==> config.mk <==
export PLATFORM = ihp-sg13g2
export DESIGN_NAME = piano_tone_decoder
export DESIGN_NICKNAME = d
export VERILOG_FILES = /design/src/rtl/piano_pkg.sv /design/src/rtl/piano_period_meter.sv /design/src/rtl/piano_tone_decoder.sv
export SDC_FILE = /design/constraint.sdc
export NUM_CORES = 1
export LEC_CHECK = 0
export ABC_AREA = 1
export BUFFER_PORTS_ARGS = -buffer_cell sg13g2_buf_2
export CORE_AREA = 18 18 122 125
export CTS_CLUSTER_SIZE = 7
export DETAILED_ROUTE_END_ITERATION = 7
export DIE_AREA = 0 0 140 143
export HOLD_SLACK_MARGIN = 0.08
export PLACE_DENSITY = 0.82
export SYNTH_ARGS = -nofsm -noshare
export SYNTH_HDL_FRONTEND = slang
export SYNTH_HIERARCHICAL = 1
export SYNTH_SLANG_ARGS = --single-unit
==> constraint.sdc <==
create_clock -name clock -period 3.2 [get_ports clock]
set_clock_uncertainty 0.15 [all_clocks]
set_input_delay 0.64 -clock clock [delete_from_list [all_inputs] [get_ports clock]]
set_output_delay 0.64 -clock clock [all_outputs]
set_load 0.005 [all_outputs]
==> src/rtl/piano_pkg.sv <==
// piano_pkg: shared key count, note divider table, decoder states and match helper
package piano_pkg;
  localparam int NUM_KEYS = 8;
  localparam int NOTE_CNT [0:NUM_KEYS-1] = '{3822, 3405, 3034, 2863, 2551, 2272, 2024, 1911};
  typedef enum logic [1:0] {IDLE, ACQUIRE, LOCKED} state_t;
  function automatic logic note_near(input int a, input int b, input int tol);
    return ((a > b) ? a - b : b - a) <= tol;
  endfunction
endpackage

==> src/rtl/piano_period_meter.sv <==
// piano_period_meter: synchronizes the tone line, flags either edge and measures half-periods
module piano_period_meter #(
  parameter int CNT_W   = 13,
  parameter int TIMEOUT = 5000
) (
  input  logic             clock,
  input  logic             reset,
  input  logic             i_tone,
  output logic             o_edge,
  output logic [CNT_W-1:0] o_meas,
  output logic             o_timeout
);
  localparam logic [CNT_W-1:0] L_TO  = CNT_W'(TIMEOUT);
  localparam logic [CNT_W-1:0] L_TO1 = CNT_W'(TIMEOUT - 1);
  logic r_s1, r_s2, r_prev;
  logic [CNT_W-1:0] r_cnt;
  logic w_edge;
  assign w_edge    = r_s2 ^ r_prev;
  assign o_edge    = w_edge;
  assign o_meas    = r_cnt;
  assign o_timeout = !w_edge && r_cnt == L_TO1;
  // sync chain, edge history and saturating half-period counter restarted at 1 on every edge
  always_ff @(posedge clock) begin
    if (reset) begin
      r_s1   <= 1'b0;
      r_s2   <= 1'b0;
      r_prev <= 1'b0;
      r_cnt  <= '0;
    end else begin
      r_s1   <= i_tone;
      r_s2   <= r_s1;
      r_prev <= r_s2;
      r_cnt  <= w_edge ? CNT_W'(1) : (r_cnt != L_TO) ? r_cnt + 1'b1 : r_cnt;
    end
  end
endmodule

==> src/rtl/piano_tone_decoder.sv <==
// piano_tone_decoder: recovers the sounding key from a square-wave tone line; PIANO_DEC_PERIOD_OUT_EN adds the period port
module piano_tone_decoder
  import piano_pkg::*;
#(
  parameter int CNT_W   = 13,
  parameter int TOL     = 32,
  parameter int CONFIRM = 3,
  parameter int TIMEOUT = 5000
) (
  input  logic                clock,
  input  logic                reset,
  input  logic                tone_in,
  output logic [NUM_KEYS-1:0] key,
  output logic [2:0]          note,
  output logic                locked,
  output logic                note_on
`ifdef PIANO_DEC_PERIOD_OUT_EN
  ,
  output logic [CNT_W-1:0]    period
`endif
);
  state_t r_state, w_state;
  logic [2:0] r_cand, w_cand, r_note, w_note, w_idx;
  logic [3:0] r_mcount, w_mcount;
  logic [NUM_KEYS-1:0] r_key;
  logic r_locked, w_locked, r_note_on, w_note_on;
  logic w_edge, w_timeout, w_hit;
  logic [CNT_W-1:0] w_meas;

  piano_period_meter #(.CNT_W(CNT_W), .TIMEOUT(TIMEOUT)) u_meter (
    .clock     (clock),
    .reset     (reset),
    .i_tone    (tone_in),
    .o_edge    (w_edge),
    .o_meas    (w_meas),
    .o_timeout (w_timeout)
  );

  // nearest-note match; the tolerance keeps at most one index in range
  always_comb begin
    w_hit = 1'b0;
    w_idx = '0;
    for (int i = 0; i < NUM_KEYS; i++)
      if (note_near(int'(w_meas), NOTE_CNT[i], TOL)) begin
        w_hit = 1'b1;
        w_idx = 3'(i);
      end
  end

  // lock FSM: the first edge after silence only starts timing, later edges are classified
  always_comb begin
    w_state   = r_state;
    w_cand    = r_cand;
    w_mcount  = r_mcount;
    w_locked  = r_locked;
    w_note    = r_note;
    w_note_on = 1'b0;
    if (w_edge && r_state == IDLE) begin
      w_state  = ACQUIRE;
      w_mcount = '0;
    end else if (w_edge && !w_hit) begin
      w_state  = ACQUIRE;
      w_mcount = '0;
      w_locked = 1'b0;
      w_note   = '0;
    end else if (w_edge && r_state == LOCKED) begin
      if (w_idx != r_note) begin
        w_state  = ACQUIRE;
        w_cand   = w_idx;
        w_mcount = 4'd1;
        w_locked = 1'b0;
        w_note   = '0;
      end
    end else if (w_edge) begin
      w_cand   = w_idx;
      w_mcount = (w_idx == r_cand) ? r_mcount + 4'd1 : 4'd1;
      if (w_mcount >= 4'(CONFIRM)) begin
        w_state   = LOCKED;
        w_locked  = 1'b1;
        w_note    = w_idx;
        w_note_on = 1'b1;
      end
    end else if (w_timeout) begin
      w_state  = IDLE;
      w_locked = 1'b0;
      w_note   = '0;
    end
  end

  // state and registered outputs; timeout clears outputs as the counter saturates
  always_ff @(posedge clock) begin
    if (reset) begin
      r_state   <= IDLE;
      r_cand    <= '0;
      r_mcount  <= '0;
      r_locked  <= 1'b0;
      r_note    <= '0;
      r_key     <= '0;
      r_note_on <= 1'b0;
    end else begin
      r_state   <= w_state;
      r_cand    <= w_cand;
      r_mcount  <= w_mcount;
      r_locked  <= w_locked;
      r_note    <= w_note;
      r_key     <= w_locked ? NUM_KEYS'(1) << w_note : '0;
      r_note_on <= w_note_on;
    end
  end

`ifdef PIANO_DEC_PERIOD_OUT_EN
  logic [CNT_W-1:0] r_period;
  // last classified half-period, held between classifying edges
  always_ff @(posedge clock) begin
    if (reset) r_period <= '0;
    else if (w_edge && r_state != IDLE) r_period <= w_meas;
  end
  assign period = r_period;
`endif

  assign key     = r_key;
  assign note    = r_note;
  assign locked  = r_locked;
  assign note_on = r_note_on;
endmodule

==> flow_summary.json, run 1 <==
{
  "grt_overflow": 0,
  "die_h_um": 143,
  "placed_area_um2": 7000,
  "grt_max_degree": 9,
  "whs_endpoint": "u_meter/r_s2$_SDFF_PP0_",
  "start_util_pct": 61.7,
  "post_drt_wl_per_cell_um": 20.0,
  "dpl.hpwl_um": 10800,
  "tightestPinTransition_ns": 0.362,
  "final_area_um2": 7140,
  "dpl.cell_count": 646,
  "total_leakage_power_nw": 263,
  "cts_hold_repair.buffers": 0,
  "syn2layout_area_growth_pct": 5.47,
  "synth_area_leaders": "dfrbpq_1, nand2_1, nand3_1",
  "io_buffer_count": 15,
  "rsz0062_at_grt": "no",
  "drv_fanout": 0,
  "syn_inst": 589,
  "clock-sinks": 38,
  "setup_viol": 0,
  "synthXorXnorAreaFrac_pct": 1.93,
  "crit_top_cell": "nand3_1",
  "irDropWorstVdd_mv": 2.21,
  "netlist_area_um2": 6770,
  "startpoint_type": "register",
  "row_count": 28,
  "synth_comb_area_leader": "simple AND/OR/NAND/NOR gates",
  "powerDensity_nw_per_um2": 132,
  "gp_congestion": 0.524,
  "multi_input_area_um2": 4130,
  "h-tree-depth": 3,
  "fin_crit_ns": 2.88,
  "hold_depth": 1,
  "synth_common_cells": "nand2_1, nor2_1, nand3_1",
  "maxCapViolCount": 0,
  "clk_path_buf_depth": 2,
  "num_antenna_cells": 0,
  "synth_compound_area_share_pct": 10.5,
  "place_ws_ns": 0.411,
  "routed_wirelength_um": 13100,
  "grt_use_total_pct": 9.35,
  "finalPower_mw": 0.939,
  "drcViolationCount": 0,
  "synth-seq-area-share_pct": 27.5,
  "path_cells": "buf_1 > nand3_1 > a21oi_2 > nand3_1 > nand2_2 > nand2_2 > nand2_1 > nand3_1 > nand2b_1 > nor2_2 > nor2b_2 > nand2_2 > nand2_2 > nand2_2 > nor2_2 > nand3_1 > nand2_2 > nand3_1 > nand3_1 > nand3_1 > nor2_1",
  "drive_gt1_share_pct": 17.4,
  "core_area_um2": 11000,
  "reg2reg_from": "u_meter/o_meas[2]$_SDFFE_PP0P_",
  "fillCellCount": 617,
  "instances_no_fill": 657,
  "synth-simple-area-share_pct": 48.6,
  "setup_tns_ns": 0,
  "nets": 660,
  "clkLatencyLatePin_ns": 0.23,
  "r2r.worst_path.cells": 21,
  "cts_tree": "built",
  "endpoint_kind": "register",
  "synth_ff_type": "dfrbpq_1",
  "drt-vias-per-instance": 6.03,
  "finalMaxSlewViolations": 0,
  "ioPinCount": 16,
  "cts-root-buf": "buf_4",
  "min_from": "u_meter/r_s1$_SDFF_PP0_",
  "dr.first_iter.drc_count": 317,
  "via_count": 3962,
  "r2r_end": "key[0]$_SDFF_PP0_",
  "cpMaxStageDelayCell": "nand3_1",
  "run_status": "finished, final reports clean",
  "grt_pass1_vias": 3788,
  "worst-path-max-fanout": 6,
  "ys_warn_count": 4,
  "cts_buffers": 9,
  "dieArea_um2": 20000,
  "cts_setup_buffers": 0,
  "required_ns": 3.15,
  "slowest_delay_ns": 0.35,
  "worstSetupPathType": "reg2reg",
  "fin_ws_ns": 0.317,
  "regArea_um2": 1860,
  "max_slew_margin_pct": 85.5,
  "tap_cells": 0,
  "grt_pass1_wl_um": 21800,
  "min_path_type": "reg2reg",
  "yosysMostFrequentCell": "nand2_1",
  "synth_mux_area_share_pct": 0,
  "arrival_ns": 2.83,
  "synth_seq_cells": 38,
  "reg2reg_slack_ns": 0.32,
  "yosysTopAreaCellShare_pct": 27.5,
  "die_w_um": 140,
  "hold_viol": 0,
  "yosys.area.top_type": "dfrbpq_1",
  "clkTransAtPathRegs_ns": 0.04,
  "cts.repair.resized": 0,
  "final_util_pct": 65.1,
  "ant_nets": 0,
  "grt_antenna_before_repair": 0,
  "ys_types": 33,
  "first_pass_iters": 5,
  "clock.fmax_ghz": 0.347,
  "syn_avg_cell_area_um2": 11.5,
  "hold-worst-slack_ns": 0.115,
  "finalCritPeriodShare_pct": 90.1
}
-- cells in the final DEF (no fill, tap or decap), drive strengths merged, types with 28 or more instances in the layout --
master / netlist / layout
a21oi: 37 / 37
buf: 14 / 44
dfrbpq: 38 / 38
inv: 74 / 76
nand2: 152 / 152
nand3: 61 / 61
nor2: 93 / 93
nor3: 28 / 28
o21ai: 34 / 34
tiehi: 2 / 38
-- kinds of logic after synthesis --
| family | after synthesis |
|---|---|
| AOI/OAI and AO/OA | 75 |
| xor gates and xnor gates | 9 |
| buffers and inverters | 88 |
| DFF | 38 |
| other | 2 |
| and+or+nand+nor | 377 |
-- cell type report --
cell class | count | area share, %
Multi-Input combinational cell | 461 | 57.9
Timing Repair Buffer | 35 | 3.96
Clock inverter | 2 | 0.152
Sequential cell | 38 | 26.1
Clock buffer | 9 | 1.83
Inverter | 74 | 6.25
Tie cell | 38 | 3.86
-- state kept, by name (all words and copies together) (netlist names) --
register and cells:
key 8, locked 1, note 3, note_on 1
r_cand 3, r_mcount 4, r_state 2, u_meter/o_meas 13
u_meter/r_prev 1, u_meter/r_s1 1, u_meter/r_s2 1
-- how the worst max path moves through the flow --
stage,depth (start not counted),start,to
after floorplan,23,u_meter/o_meas[5]$_SDFFE_PP0P_,key[0]$_SDFF_PP0_
after global placement,15,u_meter/o_meas[2]$_SDFFE_PP0P_,key[3]$_SDFF_PP0_
after detailed placement,15,u_meter/o_meas[2]$_SDFFE_PP0P_,key[0]$_SDFF_PP0_
after CTS,21,u_meter/o_meas[2]$_SDFFE_PP0P_,key[0]$_SDFF_PP0_
after global routing,21,u_meter/o_meas[2]$_SDFFE_PP0P_,key[3]$_SDFF_PP0_
final,21,u_meter/o_meas[2]$_SDFFE_PP0P_,key[0]$_SDFF_PP0_
-- per-layer routing --
layer   routed length [um]  GRT usage, %  share of wire, %  vias to the layer above
Metal1                   -             -                 -                     2028
Metal2                6390          24.2                49                     1724
Metal3                5760          14.2                44                      204
Metal4                 965         0.434               7.3                        6
Metal5                  30             0              0.23                        -
-- report_power, final --
group | switching (mW) | total (mW) | internal [mW]
registers | 0.00810 | 0.666 | 0.657
clock network | 0.102 | 0.206 | 0.105
logic | 0.0460 | 0.0673 | 0.0212
total | 0.156 | 0.939 | 0.783
-- worst max-delay path, delay by kind of cell, from the launching register on --
| family | cells | cell delay [ns] |
|---|---|---|
| DFF | 1 | 0.23 |
| AOI/OAI and AO/OA | 1 | 0.13 |
| and+or+nand+nor | 19 | 2.07 |
| buffers and inverters | 1 | 0.17 |
Power figures use the tool's default switching activity.
==> inputs of run 2 (changes only) <==
--- a/config.mk
+++ b/config.mk
@@ -7,12 +7,12 @@
 export LEC_CHECK = 0
 export ABC_AREA = 1
 export BUFFER_PORTS_ARGS = -buffer_cell sg13g2_buf_2
-export CORE_AREA = 18 18 122 125
+export CORE_AREA = 18 18 130 133
 export CTS_CLUSTER_SIZE = 7
 export DETAILED_ROUTE_END_ITERATION = 7
-export DIE_AREA = 0 0 140 143
+export DIE_AREA = 0 0 148 151
 export HOLD_SLACK_MARGIN = 0.08
-export PLACE_DENSITY = 0.82
+export PLACE_DENSITY = 0.72
 export SYNTH_ARGS = -nofsm -noshare
 export SYNTH_HDL_FRONTEND = slang
 export SYNTH_HIERARCHICAL = 1
==> run 2 against run 1 <==
Power is 0.90% higher. Largest cell class unchanged. Sequential power hardly changed. Count of clock-buffer cells in the layout stayed put. Setup slack worse by 0.00064 ns. Utilization is 8.5 points lower. First-iteration DRC count is 7.3% lower. Maximum frequency hardly changed.
==> flow_summary.json, run 2 (same netlist as run 1, synthesis figures left out) <==
{
  "core_area_um2": 12600,
  "powerDensity_nw_per_um2": 133,
  "finalCritPeriodShare_pct": 90.1,
  "wl_metal3_um": 5940,
  "drive_gt1_share_pct": 17.2,
  "drv_fanout": 0,
  "worstSetupPathType": "reg2reg",
  "grt_max_degree": 9,
  "first_pass_iters": 4,
  "dieArea_um2": 22300,
  "routed_wirelength_um": 13900,
  "grt_pass1_wl_um": 22700,
  "largest_register_ffs": 13,
  "p_int_mw": 0.783,
  "cts_hold_repair.buffers": 0,
  "grt_use_total_pct": 8.85,
  "setup_tns_ns": 0,
  "endpoint_kind": "register",
  "total_leakage_power_nw": 358,
  "setup_viol": 0,
  "die_h_um": 151,
  "drt-vias-per-instance": 6.03,
  "place_ws_ns": 0.380,
  "worst-path-max-fanout": 8,
  "clk_path_buf_depth": 2,
  "crit_top_cell": "nand3_1",
  "rsz0062_at_grt": "no",
  "cts_buffers": 9,
  "arrival_ns": 2.83,
  "dr.first_iter.drc_count": 294,
  "maxCapViolCount": 0,
  "drt-metal2-wl_um": 6860,
  "clkLatencyLatePin_ns": 0.23,
  "final_common_cell": "nand2_1",
  "post_drt_wl_per_cell_um": 21.1,
  "p_sw_mw": 0.164,
  "clkTransAtPathRegs_ns": 0.04,
  "fillCellCount": 788,
  "hold_viol": 0,
  "clock-sinks": 38,
  "cpMaxStageDelayCell": "nor4_1",
  "num_antenna_cells": 0,
  "share_clk_of_total_power_pct": 22.5,
  "cts-root-buf": "buf_4",
  "ant_nets": 0,
  "nets": 661,
  "drcViolationCount": 0,
  "row_count": 30,
  "grt_overflow": 0,
  "finalMaxSlewViolations": 0,
  "fin_crit_ns": 2.88,
  "h-tree-depth": 3,
  "grt_antenna_before_repair": 0,
  "run_status": "finished, final reports clean",
  "tightestPinTransition_ns": 0.334,
  "grt_pass1_vias": 3826,
  "tap_cells": 0,
  "cts_setup_buffers": 0,
  "slowest_delay_ns": 0.34,
  "pwr-share-comb_pct": 7.2,
  "fin_ws_ns": 0.317,
  "ioPinCount": 16,
  "io_buffer_count": 15,
  "startpoint_type": "register",
  "clock.fmax_ghz": 0.347,
  "final_cell_mix": "nand2_1, nor2_1, inv_1, nand3_1, nand2_2",
  "switching_share_pct": 17.3,
  "hold-worst-slack_ns": 0.111,
  "irDropWorstVdd_mv": 3.26,
  "metal4_length_um": 1090,
  "path_cells": "buf_1 > nand3_1 > nor4_1 > nand3_1 > o21ai_1 > a21oi_1 > nor4_1 > nor4_1 > nand2_1 > nand2_1 > nor2_2 > nand3_1 > nand3_1 > nand3_1 > nor2_1",
  "via_count": 3969,
  "start_util_pct": 53.6,
  "dpl.hpwl_um": 11400,
  "syn2layout_area_growth_pct": 5.55,
  "highest_layer": "Metal4",
  "cts_tree": "built",
  "cts.repair.resized": 0,
  "min_path_type": "reg2reg",
  "max_slew_margin_pct": 86.7,
  "required_ns": 3.15,
  "pwr-share-seq_pct": 70.2,
  "die_w_um": 148,
  "gp_congestion": 0.515
}
-- run 2: cell types whose count changed in the layout (fill, tap and decap cells not counted) --
cell,delta
buf_1,+2
buf_2,-1
-- run 2: path summary, 6_finish.rpt --
check,to,startpoint,slack (ns),cells past startpoint
max,key[0]$_SDFF_PP0_,u_meter/o_meas[2]$_SDFFE_PP0P_,0.32,15
min,u_meter/r_s2$_SDFF_PP0_,u_meter/r_s1$_SDFF_PP0_,0.11,1
max reg2reg,key[0]$_SDFF_PP0_,u_meter/o_meas[2]$_SDFFE_PP0P_,0.32,15
min reg2reg,u_meter/r_s2$_SDFF_PP0_,u_meter/r_s1$_SDFF_PP0_,0.11,1
-- run 2: through the flow --
| stage | util, % | cells | instance area, um^2 | power [mW] |
|---|---|---|---|---|
| after floorplan | - | 625 | 7030 | 0.726 |
| after global placement | 55.5 | 647 | 7000 | 0.738 |
| after detailed placement | 55.5 | 647 | 7000 | 0.741 |
| after CTS | 56.6 | 658 | 7150 | 0.954 |
| after global routing | 56.6 | 658 | 7150 | 0.984 |
| final | 56.6 | 658 | 7150 | 0.948 |
-- run 2: critical path: cells and delay by family, from the launching register on --
kind | cells | cell delay [ns]
buffers and inverters | 1 | 0.15
DFF | 1 | 0.27
AOI/OAI and AO/OA | 2 | 0.20
and+or+nand+nor | 12 | 1.99
-- run 2: per-layer routing --
layer | track usage [%] | vias to the layer above
Metal5 | 0 | -
Metal4 | 0.426 | 0
Metal3 | 13.2 | 185
Metal2 | 23.2 | 1750
Metal1 | - | 2034
-- run 2: layout make-up --
type,instances,area (um^2),area share (%)
tie,38,276,3.86
inverter,74,446,6.25
sequential,38,1860,26.1
clock inverter,2,10.9,0.152
timing repair buffer,36,288,4.04
multi-input combinational,461,4130,57.8
clock buffer,9,131,1.83
-- run 2: power groups by stage --
stage          registers (mW)  clock network [mW]  logic, mW
3_5_place_dp            0.673                   0     0.0673
4_1_cts                 0.665               0.222     0.0675
5_1_grt                 0.666               0.240     0.0777
2_1_floorplan           0.671                   0     0.0554
3_3_place_gp            0.673                   0     0.0653
6_report                0.666               0.214     0.0685
==> inputs of run 3 (changes only) <==
--- a/config.mk
+++ b/config.mk
@@ -6,13 +6,13 @@
 export NUM_CORES = 1
 export LEC_CHECK = 0
 export ABC_AREA = 1
-export BUFFER_PORTS_ARGS = -buffer_cell sg13g2_buf_2
 export CORE_AREA = 18 18 130 133
 export CTS_CLUSTER_SIZE = 7
 export DETAILED_ROUTE_END_ITERATION = 7
 export DIE_AREA = 0 0 148 151
+export DONT_BUFFER_PORTS = 1
 export HOLD_SLACK_MARGIN = 0.08
-export PLACE_DENSITY = 0.72
+export PLACE_DENSITY = 0.73
 export SYNTH_ARGS = -nofsm -noshare
 export SYNTH_HDL_FRONTEND = slang
 export SYNTH_HIERARCHICAL = 1
==> constraint.sdc (replaced) <==
create_clock -name clock -period 2.4 [get_ports clock]
set_clock_uncertainty 0.15 [all_clocks]
set_input_delay 0.12 -clock clock [delete_from_list [all_inputs] [get_ports clock]]
set_output_delay 0.12 -clock clock [all_outputs]
set_load 0.005 [all_outputs]
==> run 3 against run 2 <==
Global-route usage grew 0.54 points. Combinational power grew 75%. First-iteration DRC count grew 45%. Sequential cell count is the same. The run now ends with setup timing unresolved. Count of clock-buffer cells in the layout is the same. Critical endpoint is now key[4]$_SDFF_PP0_. Die area is the same. Via count grew 15%. Critical path depth grew 7. Cell area grew 19%. Sequential share of layout area shrank 3.9 points.
==> flow_summary.json, run 3 (same netlist as run 1, synthesis figures left out) <==
{
  "place_ws_ns": -0.0737,
  "worst-path-max-fanout": 6,
  "clock-sinks": 38,
  "max_slew_margin_pct": 85.0,
  "grt_pass1_wl_um": 24000,
  "first_pass_iters": 5,
  "die_h_um": 151,
  "grt_max_degree": 11,
  "final_common_cell": "buf_1",
  "pwr-share-comb_pct": 9.2,
  "grt_antenna_before_repair": 0,
  "clk_path_buf_depth": 2,
  "violations": "setup timing",
  "maxCapViolCount": 0,
  "setup_viol": 8,
  "finalCritPeriodShare_pct": 102,
  "grt_overflow": 0,
  "finalMaxSlewViolations": 0,
  "metal4_length_um": 1170,
  "total_leakage_power_nw": 305,
  "worstSetupPathType": "reg2reg",
  "routed_wirelength_um": 16100,
  "die_w_um": 148,
  "multi_input_area_um2": 4420,
  "fin_ws_ns": -0.0540,
  "powerDensity_nw_per_um2": 152,
  "drt-vias-per-instance": 5.89,
  "dr.first_iter.drc_count": 426,
  "cts-root-buf": "buf_4",
  "required_ns": 2.35,
  "clock.fmax_ghz": 0.408,
  "nets": 778,
  "share_clk_of_total_power_pct": 22.2,
  "regArea_um2": 1880,
  "drcViolationCount": 0,
  "arrival_ns": 2.41,
  "grt_pass1_vias": 4059,
  "p_sw_mw": 0.234,
  "fin_crit_ns": 2.45,
  "drt-metal2-wl_um": 8140,
  "hold-worst-slack_ns": 0.114,
  "endpoint_kind": "register",
  "largest_register_ffs": 13,
  "rsz0062_at_grt": "yes",
  "setup_tns_ns": -0.341,
  "clkLatencyLatePin_ns": 0.23,
  "final_area_um2": 8500,
  "dpl.hpwl_um": 12200,
  "io_buffer_count": 0,
  "row_count": 30,
  "h-tree-depth": 3,
  "syn2layout_area_growth_pct": 25.6,
  "cts_tree": "built",
  "hold_viol": 0,
  "min_path_type": "reg2reg",
  "ioPinCount": 16,
  "placed_area_um2": 7620,
  "final_cell_mix": "buf_1, nand2_1, nand2_2, nand3_1, inv_1",
  "dpl.cell_count": 726,
  "cts_buffers": 9,
  "irDropWorstVdd_mv": 3.41,
  "fillCellCount": 635,
  "tap_cells": 0,
  "tightestPinTransition_ns": 0.376,
  "dieArea_um2": 22300,
  "pwr-share-seq_pct": 68.6,
  "p_int_mw": 1.06,
  "gp_congestion": 0.540,
  "post_drt_wl_per_cell_um": 20.8,
  "ant_nets": 0,
  "grt_use_total_pct": 9.39,
  "wl_metal3_um": 6770,
  "run_status": "finished with violations",
  "via_count": 4568,
  "num_antenna_cells": 0,
  "drv_fanout": 0,
  "startpoint_type": "register",
  "core_area_um2": 12600,
  "start_util_pct": 53.6,
  "switching_share_pct": 18.0,
  "instances_no_fill": 775,
  "drive_gt1_share_pct": 27.2,
  "clkTransAtPathRegs_ns": 0.04
}
[run 3: what timing repair did]
item	CTS	global route
endpoints found under the setup margin	9	20
setup buffers	0	37
pin swaps	1	55
gates resized for setup	15	87
hold buffers	2	0
gates cloned	0	0
hold endpoints to repair	24	0
[run 3: worst paths after layout]
check,slack (ns),end,cells past startpoint,from
worst min register to register,0.11,u_meter/r_s2$_SDFF_PP0_,1,u_meter/r_s1$_SDFF_PP0_
worst max-delay path,-0.05,key[4]$_SDFF_PP0_,22,u_meter/o_meas[1]$_SDFFE_PP0P_
worst max register to register,-0.05,key[4]$_SDFF_PP0_,22,u_meter/o_meas[1]$_SDFFE_PP0P_
worst min-delay path,0.11,u_meter/r_s2$_SDFF_PP0_,1,u_meter/r_s1$_SDFF_PP0_
[run 3: area by class of cell]
cell class	count	share of cell area, %
inverters	74	5.46
clock buffers	9	1.54
flip-flops and latches	38	22.2
tie cells	38	3.24
clock inverters	2	0.128
repair buffers	153	15.5
multi-input cells	461	52.0
[run 3: metrics by stage]
| stage | util [%] | power (mW) |
|---|---|---|
| CTS | 62.0 | 1.28 |
| finish | 67.3 | 1.30 |
| floorplan | - | 0.968 |
| detailed placement | 60.3 | 0.991 |
| global placement | 60.3 | 0.988 |
| global route | 67.3 | 1.35 |
[run 3: metal layers]
| metal | share of wire (%) | GRT usage [%] |
|---|---|---|
| Metal5 | 0 | 0 |
| Metal2 | 51 | 24.0 |
| Metal3 | 42 | 14.5 |
| Metal4 | 7.3 | 0.426 |
[run 3: worst max-delay path, cell delays in order, from the launching register on]
cell and delay [ns]:
dfrbpq_2 0.24, buf_8 0.10, nand2_2 0.07, nor4_2 0.18, nand3_1 0.16, nor2b_2 0.13
a21oi_1 0.11, nor2_2 0.07, nand2_2 0.04, nor2b_2 0.13, nand2_2 0.08, nand2_2 0.04
nand2_2 0.05, nor2_2 0.09, nand3_1 0.12, buf_2 0.11, nand3_1 0.04, nand3_1 0.07
nand2_1 0.06, nand2_2 0.07, nand2_2 0.06, nand2_2 0.10, nor2_2 0.08
[run 3: power groups by stage]
stage | clock (mW) | sequential [mW] | combinational [mW]
floorplan | 0 | 0.894 | 0.0738
global placement | 0 | 0.897 | 0.0916
detailed placement | 0 | 0.897 | 0.0942
CTS | 0.297 | 0.887 | 0.0980
global route | 0.327 | 0.889 | 0.132
finish | 0.287 | 0.889 | 0.120
